[src/rtl/ddr4_iod_bg_tx_ctrl_if.sv]
// rtl/ddr4_iod_bg_tx_ctrl_if.sv - command stream and delay-adjust request/status bundle
interface ddr4_iod_bg_tx_ctrl_if;
   logic       CMD_VALID;
   logic [3:0] CMD_DATA;
   logic       CMD_OE;
   logic       DLY_REQ;
   logic       DLY_DIR;
   logic [6:0] DLY_STEPS;
   logic       DLY_LOAD_REQ;
   logic       DLY_BUSY;
   logic       DLY_DONE;
   logic       DLY_ERR;
   logic [6:0] DLY_TAP;

   modport master (
      output CMD_VALID, CMD_DATA, CMD_OE, DLY_REQ, DLY_DIR, DLY_STEPS, DLY_LOAD_REQ,
      input  DLY_BUSY, DLY_DONE, DLY_ERR, DLY_TAP
   );

   modport slave (
      input  CMD_VALID, CMD_DATA, CMD_OE, DLY_REQ, DLY_DIR, DLY_STEPS, DLY_LOAD_REQ,
      output DLY_BUSY, DLY_DONE, DLY_ERR, DLY_TAP
   );
endinterface

[src/rtl/ddr4_iod_bg_tx_ctrl.sv]
// rtl/ddr4_iod_bg_tx_ctrl.sv - IOD byte-group TX datapath with output-enable tail and delay-line adjust engine
module ddr4_iod_bg_tx_ctrl #(
   parameter logic [3:0] IDLE_DATA = 4'b0000,
   parameter int         OE_POST   = 1,
   parameter logic [6:0] TAP_INIT  = 7'd1,
   parameter logic [6:0] TAP_MAX   = 7'd127,
   parameter int         MOVE_GAP  = 3
) (
   input  logic                    FAB_CLK,
   input  logic                    SYNC_RST,
   ddr4_iod_bg_tx_ctrl_if.slave    ctl,
   output logic [3:0]              TX_DATA_0,
   output logic [3:0]              OE_DATA_0,
   output logic                    DELAY_LINE_MOVE_0,
   output logic                    DELAY_LINE_DIRECTION_0,
   output logic                    DELAY_LINE_LOAD_0,
   input  logic                    DELAY_LINE_OUT_OF_RANGE_0
);

   localparam logic [2:0] OE_POST_W = 3'(OE_POST);
   localparam logic [3:0] GAP_W     = 4'(MOVE_GAP);

   typedef enum logic [2:0] {S_IDLE, S_LOAD, S_SETUP, S_MOVE, S_GAP, S_DONE} state_t;

   logic [2:0] oe_cnt;
   state_t     state;
   logic [6:0] tap;
   logic [6:0] rem;
   logic [3:0] gap_cnt;
   logic       dir_l;
   logic       from_load;
   logic       busy;
   logic       done;
   logic       err;

   assign ctl.DLY_BUSY = busy;
   assign ctl.DLY_DONE = done;
   assign ctl.DLY_ERR  = err;
   assign ctl.DLY_TAP  = tap;

   // While CMD_OE is high the tail counter is kept preloaded, so its fall starts the tail directly.
   always_ff @(posedge FAB_CLK) begin
      if (SYNC_RST) begin
         TX_DATA_0 <= IDLE_DATA;
         OE_DATA_0 <= 4'b0000;
         oe_cnt    <= 3'd0;
      end else begin
         TX_DATA_0 <= ctl.CMD_VALID ? ctl.CMD_DATA : IDLE_DATA;
         if (ctl.CMD_OE) begin
            OE_DATA_0 <= 4'b1111;
            oe_cnt    <= OE_POST_W;
         end else if (oe_cnt != 3'd0) begin
            OE_DATA_0 <= 4'b1111;
            oe_cnt    <= oe_cnt - 3'd1;
         end else begin
            OE_DATA_0 <= 4'b0000;
         end
      end
   end

   always_ff @(posedge FAB_CLK) begin
      if (SYNC_RST) begin
         state                  <= S_IDLE;
         tap                    <= TAP_INIT;
         rem                    <= 7'd0;
         gap_cnt                <= 4'd0;
         dir_l                  <= 1'b0;
         from_load              <= 1'b0;
         busy                   <= 1'b0;
         done                   <= 1'b0;
         err                    <= 1'b0;
         DELAY_LINE_MOVE_0      <= 1'b0;
         DELAY_LINE_LOAD_0      <= 1'b0;
         DELAY_LINE_DIRECTION_0 <= 1'b0;
      end else begin
         DELAY_LINE_MOVE_0 <= 1'b0;
         DELAY_LINE_LOAD_0 <= 1'b0;
         done              <= 1'b0;
         case (state)
            S_IDLE: begin
               if (ctl.DLY_LOAD_REQ) begin
                  state             <= S_LOAD;
                  busy              <= 1'b1;
                  err               <= 1'b0;
                  from_load         <= 1'b1;
                  tap               <= TAP_INIT;
                  DELAY_LINE_LOAD_0 <= 1'b1;
               end else if (ctl.DLY_REQ) begin
                  err       <= 1'b0;
                  from_load <= 1'b0;
                  dir_l     <= ctl.DLY_DIR;
                  rem       <= ctl.DLY_STEPS;
                  if (ctl.DLY_STEPS == 7'd0) begin
                     state <= S_DONE;
                     done  <= 1'b1;
                  end else begin
                     state <= S_SETUP;
                     busy  <= 1'b1;
                  end
               end
            end
            S_LOAD: begin
               state   <= S_GAP;
               gap_cnt <= GAP_W;
            end
            S_SETUP: begin
               DELAY_LINE_DIRECTION_0 <= dir_l;
               state                  <= S_MOVE;
            end
            // Bound is checked before pulsing so the IOD never sees a move past either end.
            S_MOVE: begin
               if (dir_l ? (tap == TAP_MAX) : (tap == 7'd0)) begin
                  err   <= 1'b1;
                  done  <= 1'b1;
                  busy  <= 1'b0;
                  state <= S_DONE;
               end else begin
                  DELAY_LINE_MOVE_0 <= 1'b1;
                  tap               <= dir_l ? tap + 7'd1 : tap - 7'd1;
                  rem               <= rem - 7'd1;
                  gap_cnt           <= GAP_W;
                  state             <= S_GAP;
               end
            end
            S_GAP: begin
               if (gap_cnt == 4'd1) begin
                  if (DELAY_LINE_OUT_OF_RANGE_0 || rem == 7'd0 || from_load) begin
                     err   <= err | DELAY_LINE_OUT_OF_RANGE_0;
                     done  <= 1'b1;
                     busy  <= 1'b0;
                     state <= S_DONE;
                  end else begin
                     state <= S_MOVE;
                  end
               end else begin
                  gap_cnt <= gap_cnt - 4'd1;
               end
            end
            S_DONE:  state <= S_IDLE;
            default: state <= S_IDLE;
         endcase
      end
   end

endmodule

[src/flat_wrapper.sv]
// flat-port wrapper written by rule: the top's interface ports become plain ports
module ddr4_iod_bg_tx_ctrl_flat 
#(
   parameter logic [3:0] IDLE_DATA = 4'b0000,
   parameter int         OE_POST   = 1,
   parameter logic [6:0] TAP_INIT  = 7'd1,
   parameter logic [6:0] TAP_MAX   = 7'd127,
   parameter int         MOVE_GAP  = 3
)
  (FAB_CLK, SYNC_RST, TX_DATA_0, OE_DATA_0, DELAY_LINE_MOVE_0, DELAY_LINE_DIRECTION_0, DELAY_LINE_LOAD_0, DELAY_LINE_OUT_OF_RANGE_0, ctl_CMD_VALID, ctl_CMD_DATA, ctl_CMD_OE, ctl_DLY_REQ, ctl_DLY_DIR, ctl_DLY_STEPS, ctl_DLY_LOAD_REQ, ctl_DLY_BUSY, ctl_DLY_DONE, ctl_DLY_ERR, ctl_DLY_TAP);
  ddr4_iod_bg_tx_ctrl_if ctl_i ();
  input  logic FAB_CLK;
  input  logic SYNC_RST;
  output logic [3:0] TX_DATA_0;
  output logic [3:0] OE_DATA_0;
  output logic DELAY_LINE_MOVE_0;
  output logic DELAY_LINE_DIRECTION_0;
  output logic DELAY_LINE_LOAD_0;
  input  logic DELAY_LINE_OUT_OF_RANGE_0;
  input wire logic [$bits(ctl_i.CMD_VALID)-1:0] ctl_CMD_VALID;
  input wire logic [$bits(ctl_i.CMD_DATA)-1:0] ctl_CMD_DATA;
  input wire logic [$bits(ctl_i.CMD_OE)-1:0] ctl_CMD_OE;
  input wire logic [$bits(ctl_i.DLY_REQ)-1:0] ctl_DLY_REQ;
  input wire logic [$bits(ctl_i.DLY_DIR)-1:0] ctl_DLY_DIR;
  input wire logic [$bits(ctl_i.DLY_STEPS)-1:0] ctl_DLY_STEPS;
  input wire logic [$bits(ctl_i.DLY_LOAD_REQ)-1:0] ctl_DLY_LOAD_REQ;
  output wire logic [$bits(ctl_i.DLY_BUSY)-1:0] ctl_DLY_BUSY;
  output wire logic [$bits(ctl_i.DLY_DONE)-1:0] ctl_DLY_DONE;
  output wire logic [$bits(ctl_i.DLY_ERR)-1:0] ctl_DLY_ERR;
  output wire logic [$bits(ctl_i.DLY_TAP)-1:0] ctl_DLY_TAP;
  assign ctl_i.CMD_VALID = ctl_CMD_VALID;
  assign ctl_i.CMD_DATA = ctl_CMD_DATA;
  assign ctl_i.CMD_OE = ctl_CMD_OE;
  assign ctl_i.DLY_REQ = ctl_DLY_REQ;
  assign ctl_i.DLY_DIR = ctl_DLY_DIR;
  assign ctl_i.DLY_STEPS = ctl_DLY_STEPS;
  assign ctl_i.DLY_LOAD_REQ = ctl_DLY_LOAD_REQ;
  assign ctl_DLY_BUSY = ctl_i.DLY_BUSY;
  assign ctl_DLY_DONE = ctl_i.DLY_DONE;
  assign ctl_DLY_ERR = ctl_i.DLY_ERR;
  assign ctl_DLY_TAP = ctl_i.DLY_TAP;
  ddr4_iod_bg_tx_ctrl #(.IDLE_DATA(IDLE_DATA), .OE_POST(OE_POST), .TAP_INIT(TAP_INIT), .TAP_MAX(TAP_MAX), .MOVE_GAP(MOVE_GAP)) u_core (.FAB_CLK(FAB_CLK), .SYNC_RST(SYNC_RST), .ctl(ctl_i), .TX_DATA_0(TX_DATA_0), .OE_DATA_0(OE_DATA_0), .DELAY_LINE_MOVE_0(DELAY_LINE_MOVE_0), .DELAY_LINE_DIRECTION_0(DELAY_LINE_DIRECTION_0), .DELAY_LINE_LOAD_0(DELAY_LINE_LOAD_0), .DELAY_LINE_OUT_OF_RANGE_0(DELAY_LINE_OUT_OF_RANGE_0));
endmodule
[config.mk]
export PLATFORM = ihp-sg13g2
export DESIGN_NAME = ddr4_iod_bg_tx_ctrl_flat
export DESIGN_NICKNAME = d
export VERILOG_FILES = /design/src/rtl/ddr4_iod_bg_tx_ctrl_if.sv /design/src/rtl/ddr4_iod_bg_tx_ctrl.sv /design/src/flat_wrapper.sv
export SDC_FILE = /design/constraint.sdc
export NUM_CORES = 1
export LEC_CHECK = 0
export ABC_AREA = 1
export BUFFER_PORTS_ARGS = -buffer_cell sg13g2_buf_4
export CAP_MARGIN = 20
export CORE_UTILIZATION = 50
export DETAILED_ROUTE_END_ITERATION = 10
export PLACE_DENSITY = 0.74
export SETUP_SLACK_MARGIN = 0.02
export SYNTH_ARGS = -nofsm -noshare
export SYNTH_HDL_FRONTEND = slang
export SYNTH_SLANG_ARGS = --single-unit
[constraint.sdc]
create_clock -name FAB_CLK -period 2.25 [get_ports FAB_CLK]
set_input_delay 0.45 -clock FAB_CLK [delete_from_list [all_inputs] [get_ports FAB_CLK]]
set_output_delay 0.45 -clock FAB_CLK [all_outputs]
set_load 0.01 [all_outputs]
Word level (Yosys, flattened, before mapping)
Index checks and enable logic that the tools add are counted.

Add/subtract/negate cells: 5. Bitwise operators: 5. Eq/ne operators: 16. Multiplexer cells: 46. Reductions and logical operators: 24.

Operator list (count): $mux 7 (6); $pmux 7 s2 (2); $mux 1 (24); $logic_not 7->1 (3); $mux 4 (4); $mux 3 (5); $pmux 3 s5 (1); $sub 7x1->7 const B (2); $pmux 4 s3 (1); $ne 2x2->1 const B (5); $pmux 1 s3 (3); $reduce_and 3->1 (3); $reduce_bool 3->1 (3); $reduce_or 2->1 (4); $add 7x1->7 const B (1); $eq 7x7->1 const B (1); $eq 3x2->1 const B (2); $ne 2x1->1 const B (3); $ne 3x3->1 const B (2); $reduce_and 6->1 (1); $reduce_bool 2->1 (3); $reduce_and 5->1 (1); $eq 4x1->1 const B (1); $not 1->1 (4); other kinds (9) (11).

Input bits: 19. Output and inout port bits: 21. Word-level logic and storage cells: 112. Flip-flop bits (word level): 40.

Longest topological paths before layout
Gate-level depths: netlist of the first run.

Depth in word-level cells: 6. Depth in mapped cells: 12. Gate-level depth less buffers: 12.

Worst setup path after synthesis of the first run
OpenSTA, ideal clock, no wires.

Path type: input port to flip-flop. From: input port ctl_DLY_STEPS[1]. To: register u_core.state[2]. Data arrival time: 1.047 ns. Path slack: 1.076 ns. Path buffers: 0. Cell stages on the path: 9. Setup time: 0.126 ns. Data required time: 2.124 ns. Cell sequence: inv_1 -> nand3b_1 -> nor4_1 -> inv_1 -> nor2_1 -> nor2_1 -> nand2_1 -> nand2_1 -> a21oi_1.

Longest elaborated chain between the ends: 5.

RTL lines: from (decl) (RTL line flat_wrapper.sv:25) `input wire logic [$bits(ctl_i.DLY_STEPS)-1:0] ctl_DLY_STEPS;`; $logic_not 7->1 (RTL line ddr4_iod_bg_tx_ctrl.sv:93) `if (ctl.DLY_STEPS == 7'd0) begin`; $mux 3 (RTL line ddr4_iod_bg_tx_ctrl.sv:93); $mux 3 (RTL line ddr4_iod_bg_tx_ctrl.sv:88) `end else if (ctl.DLY_REQ) begin`; $mux 3 (RTL line ddr4_iod_bg_tx_ctrl.sv:81) `if (ctl.DLY_LOAD_REQ) begin`; $pmux 3 s5 (RTL line ddr4_iod_bg_tx_ctrl.sv:79) `case (state)`; to (signal assigned) (RTL line ddr4_iod_bg_tx_ctrl.sv:82) `state <= S_LOAD;`; to (signal assigned) (RTL line ddr4_iod_bg_tx_ctrl.sv:94) `state <= S_DONE;`; to (signal assigned) (RTL line ddr4_iod_bg_tx_ctrl.sv:97) `state <= S_SETUP;`; to (decl) (RTL line ddr4_iod_bg_tx_ctrl.sv:26) `state_t state;`.

No other way between the ends. The select of a mux whose other input is x is not followed. A chain may end at the register's enable or synchronous reset.

Final worst setup path of the first run
From: register u_core.state[0]. To: register u_core.busy, in the netlist u_core.ctl.DLY_BUSY.

Longest elaborated chain between the ends: 3. Elaborated cells on any way between the ends: 11. Classes of those cells: eq/ne (7); mux (1); reduce/logical (3).

RTL lines: from (signal assigned) (RTL line ddr4_iod_bg_tx_ctrl.sv:63) `state <= S_IDLE;`; from (signal assigned) (RTL line ddr4_iod_bg_tx_ctrl.sv:82); from (signal assigned) (RTL line ddr4_iod_bg_tx_ctrl.sv:94); $eq 3x3->1, or another cell as far along (RTL line ddr4_iod_bg_tx_ctrl.sv:79); $ne 2x1->1 (no line), or another cell as far along; $reduce_and 6->1 (no line); to (signal assigned) (RTL line ddr4_iod_bg_tx_ctrl.sv:69) `busy <= 1'b0;`; to (signal assigned) (RTL line ddr4_iod_bg_tx_ctrl.sv:83) `busy <= 1'b1;`; to (signal assigned) (RTL line ddr4_iod_bg_tx_ctrl.sv:98) `busy <= 1'b1;`; to (decl) (RTL line ddr4_iod_bg_tx_ctrl.sv:32) `logic busy;`.

Several ways; a longest one is shown, not always the timed one.

==> flow_metrics.py, run 1 <==
metrics = {
    "status": {
        "status": "finished clean",
    },
    "sta": {
        "setup_viol": 0,
        "rsz0062_at_grt": "no",
        "max_freq_mhz": 689,
        "worst_slew_margin_rel": 0.881,
        "slew_viol_final": 0,
        "drv_fanout": 0,
        "tightest_slew_ns": 0.297,
        "finalClockSkew_ns": 0.00663,
        "period_needed_ns": 1.45,
        "finalSetupTns_ns": 0,
        "finalCritPeriodShare": 0.645,
        "final_hold_viol_count": 0,
    },
    "power_and_ir_drop": {
        "ir_drop_mv": 5.47,
        "p_per_area_nw_per_um2": 437,
        "power_frac_comb": 0.312,
        "seq_power_share": 0.544,
        "clkPwrFrac": 0.144,
        "power.leakage_nw": 172,
        "p_switching_mw": 0.607,
        "p_int_mw": 1.47,
        "switching_share": 0.292,
        "power_mw": 2.08,
    },
    "global_routing": {
        "gr-total-overflow": 0,
        "grt_pass1_vias": 1935,
        "grt_max_degree": 9,
        "antenna_found_initial": 0,
        "grt_usage": 0.0671,
        "grt_first_pass_wirelength_mm": 11.1,
    },
    "drt": {
        "dr.pass1.iters": 4,
        "ant_nets": 0,
        "wl_metal4_um": 71,
        "route.metal3.wl_mm": 2.96,
        "wl_per_cell_um": 18.7,
        "drt-metal2-wl_mm": 3.65,
        "viasPerCell": 5.25,
        "wl_mm": 6.68,
        "vias": 1873,
        "drc": 0,
        "drtIter0Drc": 110,
    },
    "synth": {
        "ys_types": 27,
        "postSynthAreaPerCell_um2": 14.1,
        "netlist_area_um2": 3800,
        "synth-main-ff-cell": "dfrbpq_1",
        "netlist_top_cells_count": "nand2_1, dfrbpq_1, inv_1, nor2_1, a21oi_1",
        "yosysTopAreaCell": "dfrbpq_1",
        "synth-seq-cells": 37,
        "yosys_warnings": 1,
        "yosysMostFrequentCell": "nand2_1",
        "netlist.area_leader.share": 0.478,
        "seq_area_frac_synth": 0.478,
        "syn_inst": 269,
        "synthTopCellsByArea": "dfrbpq_1, nand2_1, a21oi_1",
    },
    "clock_network": {
        "worstSkewPairLatency_ns": 0.22,
        "cts.hold.buffers_added": 0,
        "clk_path_buf_depth": 2,
        "clk_pin_slew_ns": 0.04,
        "cts_setup_buffers": 0,
        "cts-root-buf": "buf_4",
        "cts_resized": 0,
        "cts_tree": "done",
        "clock-sinks": 37,
        "numCtsBuffers": 9,
        "htreeDepth": 3,
    },
    "critical_path": {
        "cpMostUsedCell": "nor2_1",
        "worstPathArrival_ns": 1.55,
        "critPathCaptureType": "flip-flop",
        "timing_worst_setup_path_type": "reg -> reg",
        "cp_cell_sequence": "inv_4, nor2_2, inv_1, nor2_2, buf_1, inv_1, o21ai_1, nand2_1, nor2_1, nand2_1, nor2_1, nor2_1, nor2_1",
        "path_buf_inv": 4,
        "startpoint_type": "flip-flop",
        "worstPathRequired_ns": 2.35,
        "crit_fanout": 8,
        "max_stage_delay_ns": 0.25,
        "cp_slowest_cell": "dfrbpq_1",
        "cp_top_family": "simple AND/OR/NAND/NOR gates",
    },
    "die": {
        "die-area_um2": 14900,
        "die_x_um": 122,
        "dieHeight_um": 122,
        "taps": 0,
        "num_io_pins": 40,
        "std_cell_rows": 22,
        "start_util": 0.528,
        "core_area_um2": 7190,
    },
    "placement": {
        "port_buffers": 39,
        "dp_hpwl_mm": 5.41,
        "gp_congestion": 0.492,
    },
    "run": {
        "cap_violations": 0,
    },
    "cells_and_area": {
        "antenna_cells": 0,
        "layout.nets": 375,
        "syn2layout_area_growth_pct": 25.4,
        "drive_above_1_share": 0.151,
    },
    "hold_path": {
        "hold_path_class": "reg -> reg",
    },
}
cells in the final DEF (no fill, tap or decap), types with 4 or more instances in the layout:
cell type,instances
nor3_1,6
nor4_1,4
buf_4,48
buf_1,9
nor2_1,29
xor2_1,4
dfrbpq_1,37
and3_1,4
nand4_1,4
a21oi_1,25
o21ai_1,23
nand3b_1,4
xnor2_1,7
nor2b_1,4
nand2b_1,7
nand2_1,42
tiehi,37
nand3_1,18
inv_1,35
tightest hold or removal path, delay by kind of cell (launching register included):
family          cells  cell delay, ns
flops               1            0.18
simple gates        1            0.04
compound gates      1            0.04
power by group through the flow:
stage | sequential (mW) | clock, mW | combinational (mW)
6_report | 1.13 | 0.299 | 0.648
5_1_grt | 1.14 | 0.337 | 0.738
4_1_cts | 1.13 | 0.310 | 0.647
3_5_place_dp | 1.14 | 0 | 0.645
3_3_place_gp | 1.14 | 0 | 0.637
2_1_floorplan | 1.13 | 0 | 0.472
path summary, 6_finish.rpt:
check / endpoint / depth (start not counted) / slack [ns] / from
max reg2reg: u_core.ctl.DLY_BUSY / 13 / 0.80 / u_core.state[0]
min: u_core.oe_cnt[1] / 2 / 0.30 / u_core.oe_cnt[1]
max: u_core.ctl.DLY_BUSY / 13 / 0.80 / u_core.state[0]
min reg2reg: u_core.oe_cnt[1] / 2 / 0.30 / u_core.oe_cnt[1]
cell type report:
class,count,area (µm²)
clock buffers,9,131
clock inverters,3,16.3
fillers,391,2420
inverters,34,192
multi-input cells,189,1710
flip-flops and latches,37,1810
tie cells,37,269
repair buffers,48,631
flip-flops by register name (all words and copies together), names as in the netlist:
name and count:
u_core.rem 7, u_core.from_load 1, u_core.state 3, u_core.oe_cnt 3, u_core.gap_cnt 4, u_core.DELAY_LINE_DIRECTION_0 1, u_core.ctl.DLY_ERR 1, u_core.DELAY_LINE_MOVE_0 1
u_core.ctl.DLY_TAP 7, u_core.ctl.DLY_BUSY 1, u_core.ctl.DLY_DONE 1, u_core.TX_DATA_0 4, u_core.dir_l 1, u_core.OE_DATA_0 1, u_core.DELAY_LINE_LOAD_0 1
per-stage QoR:
step           setup slack [ns]   util  instances  area, µm²  hold WS (ns)
6_report                  0.798  0.663        357       4760         0.296
5_1_grt                   0.586  0.663        357       4760         0.312
4_1_cts                   0.798  0.663        357       4760         0.301
3_5_place_dp              0.799  0.642        345       4610         0.290
3_3_place_gp              0.792  0.642        345       4610         0.282
2_1_floorplan              1.08      -        305       4060         0.271
cells by family after synthesis:
| kind of cell | share of synthesized area |
|---|---|
| AND/OR/NAND/NOR | 0.284 |
| other | 0.00191 |
| flip-flops | 0.478 |
| buffers and inverters | 0.0703 |
| AO/OA/AOI/OAI | 0.124 |
| XOR/XNOR | 0.0421 |
per-layer routing:
layer / vias up / GRT usage / part of all wire
Metal1: 1046 / - / -
Metal2: 807 / 0.172 / 0.55
Metal3: 20 / 0.104 / 0.44
Metal4: 0 / 0 / 0.011
Metal5: - / 0 / 0
(Power assumes the default switching activity.)
==> inputs of run 2 (changes only) <==
- PLACE_DENSITY: 0.74 -> 0.76
- clock period: 2.25 -> 1.2 ns (I/O delays scaled with it)
==> flow_metrics.py, run 2 (synthesis results as in run 1) <==
metrics = {
    "cells_and_area": {
        "layoutNonFillerInstCount": 403,
        "finish.instance_area_um2": 5220,
        "syn2layout_area_growth_pct": 37.6,
        "layout.nets": 421,
        "mostFrequentLayoutCell": "buf_4",
        "drive_above_1_share": 0.216,
        "mostFrequentLayoutCells": "buf_4, buf_1, tiehi",
        "seqCellArea_um2": 1820,
        "antenna_cells": 0,
        "multiInputGateArea_um2": 1800,
        "final_core_util": 0.727,
        "fillers": 365,
    },
    "critical_path": {
        "worstPathRequired_ns": 1.29,
        "startpoint_type": "flip-flop",
        "worstPathArrival_ns": 1.25,
        "critPathCaptureType": "flip-flop",
        "timing_worst_setup_path_type": "reg -> reg",
        "crit_fanout": 8,
    },
    "run": {
        "cap_violations": 0,
    },
    "clock_network": {
        "htreeDepth": 3,
        "cts-root-buf": "buf_4",
        "worstSkewPairLatency_ns": 0.22,
        "clk_path_buf_depth": 2,
        "cts.hold.buffers_added": 0,
        "clock-sinks": 37,
        "clk_pin_slew_ns": 0.04,
        "numCtsBuffers": 9,
        "cts_tree": "done",
    },
    "sta": {
        "fin_hold_ws_ns": 0.166,
        "rsz0062_at_grt": "yes",
        "drv_fanout": 0,
        "finalSetupTns_ns": 0,
        "final_hold_viol_count": 0,
        "max_freq_mhz": 866,
        "setup_viol": 0,
        "worst_slew_margin_rel": 0.900,
        "tightest_slew_ns": 0.252,
        "finalCritPeriodShare": 0.962,
        "slew_viol_final": 0,
        "period_needed_ns": 1.15,
        "finalClockSkew_ns": 0.00771,
        "setup_ws_ns": 0.0457,
    },
    "power_and_ir_drop": {
        "ir_drop_mv": 16.9,
        "power.leakage_nw": 150,
        "power_mw": 4.26,
        "seq_power_share": 0.495,
        "p_switching_mw": 1.29,
        "p_per_area_nw_per_um2": 815,
        "clkPwrFrac": 0.132,
        "power_frac_comb": 0.372,
        "p_int_mw": 2.97,
        "switching_share": 0.302,
    },
    "global_routing": {
        "gr-total-overflow": 0,
        "grt_max_degree": 9,
        "grt_pass1_vias": 2034,
        "antenna_found_initial": 0,
        "grt_usage": 0.0685,
        "grt_first_pass_wirelength_mm": 11.3,
    },
    "placement": {
        "port_buffers": 39,
        "dp_hpwl_mm": 5.84,
        "dp.cells": 379,
        "gp_congestion": 0.466,
        "pre_cts_slack_ns": 0.0186,
        "place_area_um2": 4870,
    },
    "die": {
        "taps": 0,
        "std_cell_rows": 22,
        "die-area_um2": 14900,
        "start_util": 0.528,
        "dieHeight_um": 122,
        "core_area_um2": 7190,
        "num_io_pins": 40,
        "die_x_um": 122,
    },
    "drt": {
        "viasPerCell": 5.09,
        "vias": 2050,
        "drt-metal2-wl_mm": 4.26,
        "wl_metal4_um": 174,
        "ant_nets": 0,
        "wl_mm": 7.42,
        "dr.pass1.iters": 4,
        "drtIter0Drc": 110,
        "route.metal3.wl_mm": 2.99,
        "drc": 0,
        "wl_per_cell_um": 18.4,
    },
    "hold_path": {
        "hold_path_class": "in -> reg",
    },
    "status": {
        "status": "finished clean",
    },
}
run 2: cell count changes in the layout (fill, tap and decap cells not counted), sizes merged:
cell and delta:
buf +46
run 2: cell type report:
| type | instances | area share |
|---|---|---|
| timing repair buffer | 94 | 0.190 |
| clock inverter | 3 | 0.00313 |
| clock buffer | 9 | 0.0250 |
| tie | 37 | 0.0514 |
| sequential | 37 | 0.348 |
| multi-input combinational | 189 | 0.344 |
| inverter | 34 | 0.0382 |
run 2: worst max-delay path, stage by stage (launching register included):
cell	delay, ns
dfrbpq_2	0.22
inv_4	0.03
nor2_2	0.07
inv_2	0.04
nor2_2	0.09
nand3_1	0.17
nand2_2	0.16
buf_1	0.11
o21ai_1	0.06
a21oi_1	0.08
run 2: power by group through the flow:
stage | combinational [mW] | sequential (mW) | clock, mW
4_1_cts | 1.41 | 2.10 | 0.580
2_1_floorplan | 0.886 | 2.12 | 0
3_5_place_dp | 1.40 | 2.12 | 0
6_report | 1.59 | 2.11 | 0.563
5_1_grt | 1.77 | 2.13 | 0.632
3_3_place_gp | 1.37 | 2.11 | 0
run 2: per-layer routing:
metal | GRT usage | part of all wire
Metal2 | 0.179 | 0.57
Metal3 | 0.104 | 0.40
Metal4 | 0 | 0.023
Metal5 | 0 | 0
run 2: path summary, 6_finish.rpt:
kind	from	to	slack, ns	depth (start not counted)
worst max register to register	u_core.state[0]	u_core.rem[5]	0.05	9
worst max-delay path	u_core.state[0]	u_core.rem[5]	0.05	9
worst min-delay path	SYNC_RST	u_core.OE_DATA_0[2]	0.17	2
worst min register to register	u_core.oe_cnt[1]	u_core.oe_cnt[1]	0.30	2
run 2: repair_timing:
item / 4_1_cts / 5_1_grt
setup endpoints to repair: 0 / 22
setup buffers: 0 / 12
endpoints found under the hold margin: 0 / 0
gates resized for setup: 0 / 33
==> inputs of run 3 (changes only) <==
- PLACE_DENSITY: 0.76 -> 0.74
- clock period: 1.2 -> 1.3 ns (I/O delays scaled with it)
==> flow_metrics.py, run 3 (synthesis results as in run 1) <==
metrics = {
    "placement": {
        "dp_hpwl_mm": 5.49,
        "port_buffers": 39,
        "gp_congestion": 0.495,
        "pre_cts_slack_ns": 0.0493,
    },
    "clock_network": {
        "clock-sinks": 37,
        "cts_tree": "done",
        "cts-root-buf": "buf_4",
        "numCtsBuffers": 9,
        "clk_path_buf_depth": 2,
        "worstSkewPairLatency_ns": 0.22,
        "cts.hold.buffers_added": 0,
        "clk_pin_slew_ns": 0.04,
        "htreeDepth": 3,
    },
    "die": {
        "core_area_um2": 7190,
        "num_io_pins": 40,
        "std_cell_rows": 22,
        "die-area_um2": 14900,
        "dieHeight_um": 122,
        "taps": 0,
        "start_util": 0.528,
        "die_x_um": 122,
    },
    "drt": {
        "wl_mm": 6.94,
        "drtIter0Drc": 109,
        "drc": 0,
        "vias": 1929,
        "dr.pass1.iters": 4,
        "ant_nets": 0,
        "wl_per_cell_um": 18.4,
        "viasPerCell": 5.13,
    },
    "sta": {
        "setup_viol": 0,
        "finalSetupTns_ns": 0,
        "final_hold_viol_count": 0,
        "period_needed_ns": 1.20,
        "finalClockSkew_ns": 0.00606,
        "worst_slew_margin_rel": 0.908,
        "rsz0062_at_grt": "yes",
        "slew_viol_final": 0,
        "drv_fanout": 0,
        "max_freq_mhz": 836,
        "setup_ws_ns": 0.103,
        "finalCritPeriodShare": 0.921,
        "tightest_slew_ns": 0.232,
    },
    "critical_path": {
        "worst-r2r-setup-slack_ns": 0.10,
        "critPathCaptureType": "flip-flop",
        "reg2reg_to": "u_core.ctl.DLY_TAP[1]",
        "max_stage_delay_ns": 0.25,
        "worstPathArrival_ns": 1.29,
        "timing_worst_setup_path_type": "reg -> reg",
        "r2r_cells": 10,
        "crit_fanout": 4,
        "cp_cell_sequence": "inv_4, nor2_2, inv_1, nor2_2, nand3_1, buf_4, buf_1, nor2_1, inv_1, o21ai_1",
        "startpoint_type": "flip-flop",
        "r2r_start": "u_core.state[0]",
        "cp_slowest_cell": "dfrbpq_1",
        "worstPathRequired_ns": 1.39,
    },
    "cells_and_area": {
        "fillers": 377,
        "mostFrequentLayoutCells": "buf_4, nand2_1, tiehi",
        "antenna_cells": 0,
        "drive_above_1_share": 0.207,
        "layout.nets": 394,
        "syn2layout_area_growth_pct": 31.8,
        "mostFrequentLayoutCell": "buf_4",
    },
    "global_routing": {
        "grt_first_pass_wirelength_mm": 10.7,
        "grt_usage": 0.0654,
        "grt_pass1_vias": 1892,
        "antenna_found_initial": 0,
        "grt_max_degree": 9,
        "gr-total-overflow": 0,
    },
    "hold_path": {
        "hold_path_class": "in -> reg",
        "whs_endpoint": "u_core.TX_DATA_0[0]",
        "worstHoldStart": "ctl_CMD_DATA[0]",
        "min_path_cells": 2,
    },
    "power_and_ir_drop": {
        "ir_drop_mv": 10.3,
        "power.leakage_nw": 160,
        "p_per_area_nw_per_um2": 754,
    },
    "run": {
        "cap_violations": 0,
    },
    "status": {
        "status": "finished clean",
    },
}
[run 3: timing repair]
| item | CTS | global route |
|---|---|---|
| pin swaps | 0 | 3 |
| gates resized for setup | 0 | 20 |
| endpoints found under the setup margin | 1 | 15 |
| setup buffers | 2 | 5 |
[run 3: cell type report]
| type | count | area [µm²] | share of cell area |
|---|---|---|---|
| Sequential cell | 37 | 1820 | 0.364 |
| Multi-Input combinational cell | 189 | 1780 | 0.356 |
| Timing Repair Buffer | 67 | 789 | 0.158 |
| Tie cell | 37 | 269 | 0.0537 |
| Inverter | 34 | 194 | 0.0388 |
| Clock buffer | 9 | 131 | 0.0261 |
| Clock inverter | 3 | 16.3 | 0.00326 |
[run 3: how the worst max path moves through the flow]
stage,endpoint,slack [ns],from,cells past startpoint
after floorplan,u_core.ctl.DLY_BUSY,0.16,u_core.state[0],11
after global placement,u_core.ctl.DLY_BUSY,-0.009,u_core.rem[0],11
after detailed placement,u_core.ctl.DLY_BUSY,0.05,u_core.rem[0],11
after CTS,u_core.ctl.DLY_BUSY,0.04,u_core.rem[0],11
after global routing,u_core.ctl.DLY_BUSY,-0.004,u_core.state[0],12
final,u_core.ctl.DLY_TAP[1],0.10,u_core.state[0],10
[run 3: power breakdown]
| part | switching, mW | internal [mW] |
|---|---|---|
| clock | 0.259 | 0.260 |
| combinational | 0.731 | 0.552 |
| sequential | 0.127 | 1.84 |
[run 3: worst max-delay path, delay by kind of cell, from the launching register on]
family / cells / cell delay [ns]
buffers and inverters: 5 / 0.35
AND/OR/NAND/NOR: 4 / 0.38
flip-flops: 1 / 0.25
AO/OA/AOI/OAI: 1 / 0.09
[run 3: stage by stage]
| stage | utilization | instances | instance area, µm² | total power [mW] | hold slack [ns] |
|---|---|---|---|---|---|
| finish | 0.696 | 376 | 5000 | 3.77 | 0.195 |
| global route | 0.696 | 376 | 5000 | 4.01 | 0.166 |
| CTS | 0.678 | 371 | 4870 | 3.67 | 0.185 |
| detailed placement | 0.656 | 357 | 4710 | 3.12 | 0.288 |
| global placement | 0.656 | 357 | 4710 | 3.11 | 0.278 |
| floorplan | - | 305 | 4060 | 2.78 | 0.271 |
[run 3: routing by layer]
layer	vias to the layer above	track usage	routed length (µm)
Metal5	-	0	0
Metal2	827	0.164	3760
Metal4	0	0	79
Metal1	1084	-	-
Metal3	18	0.104	3100
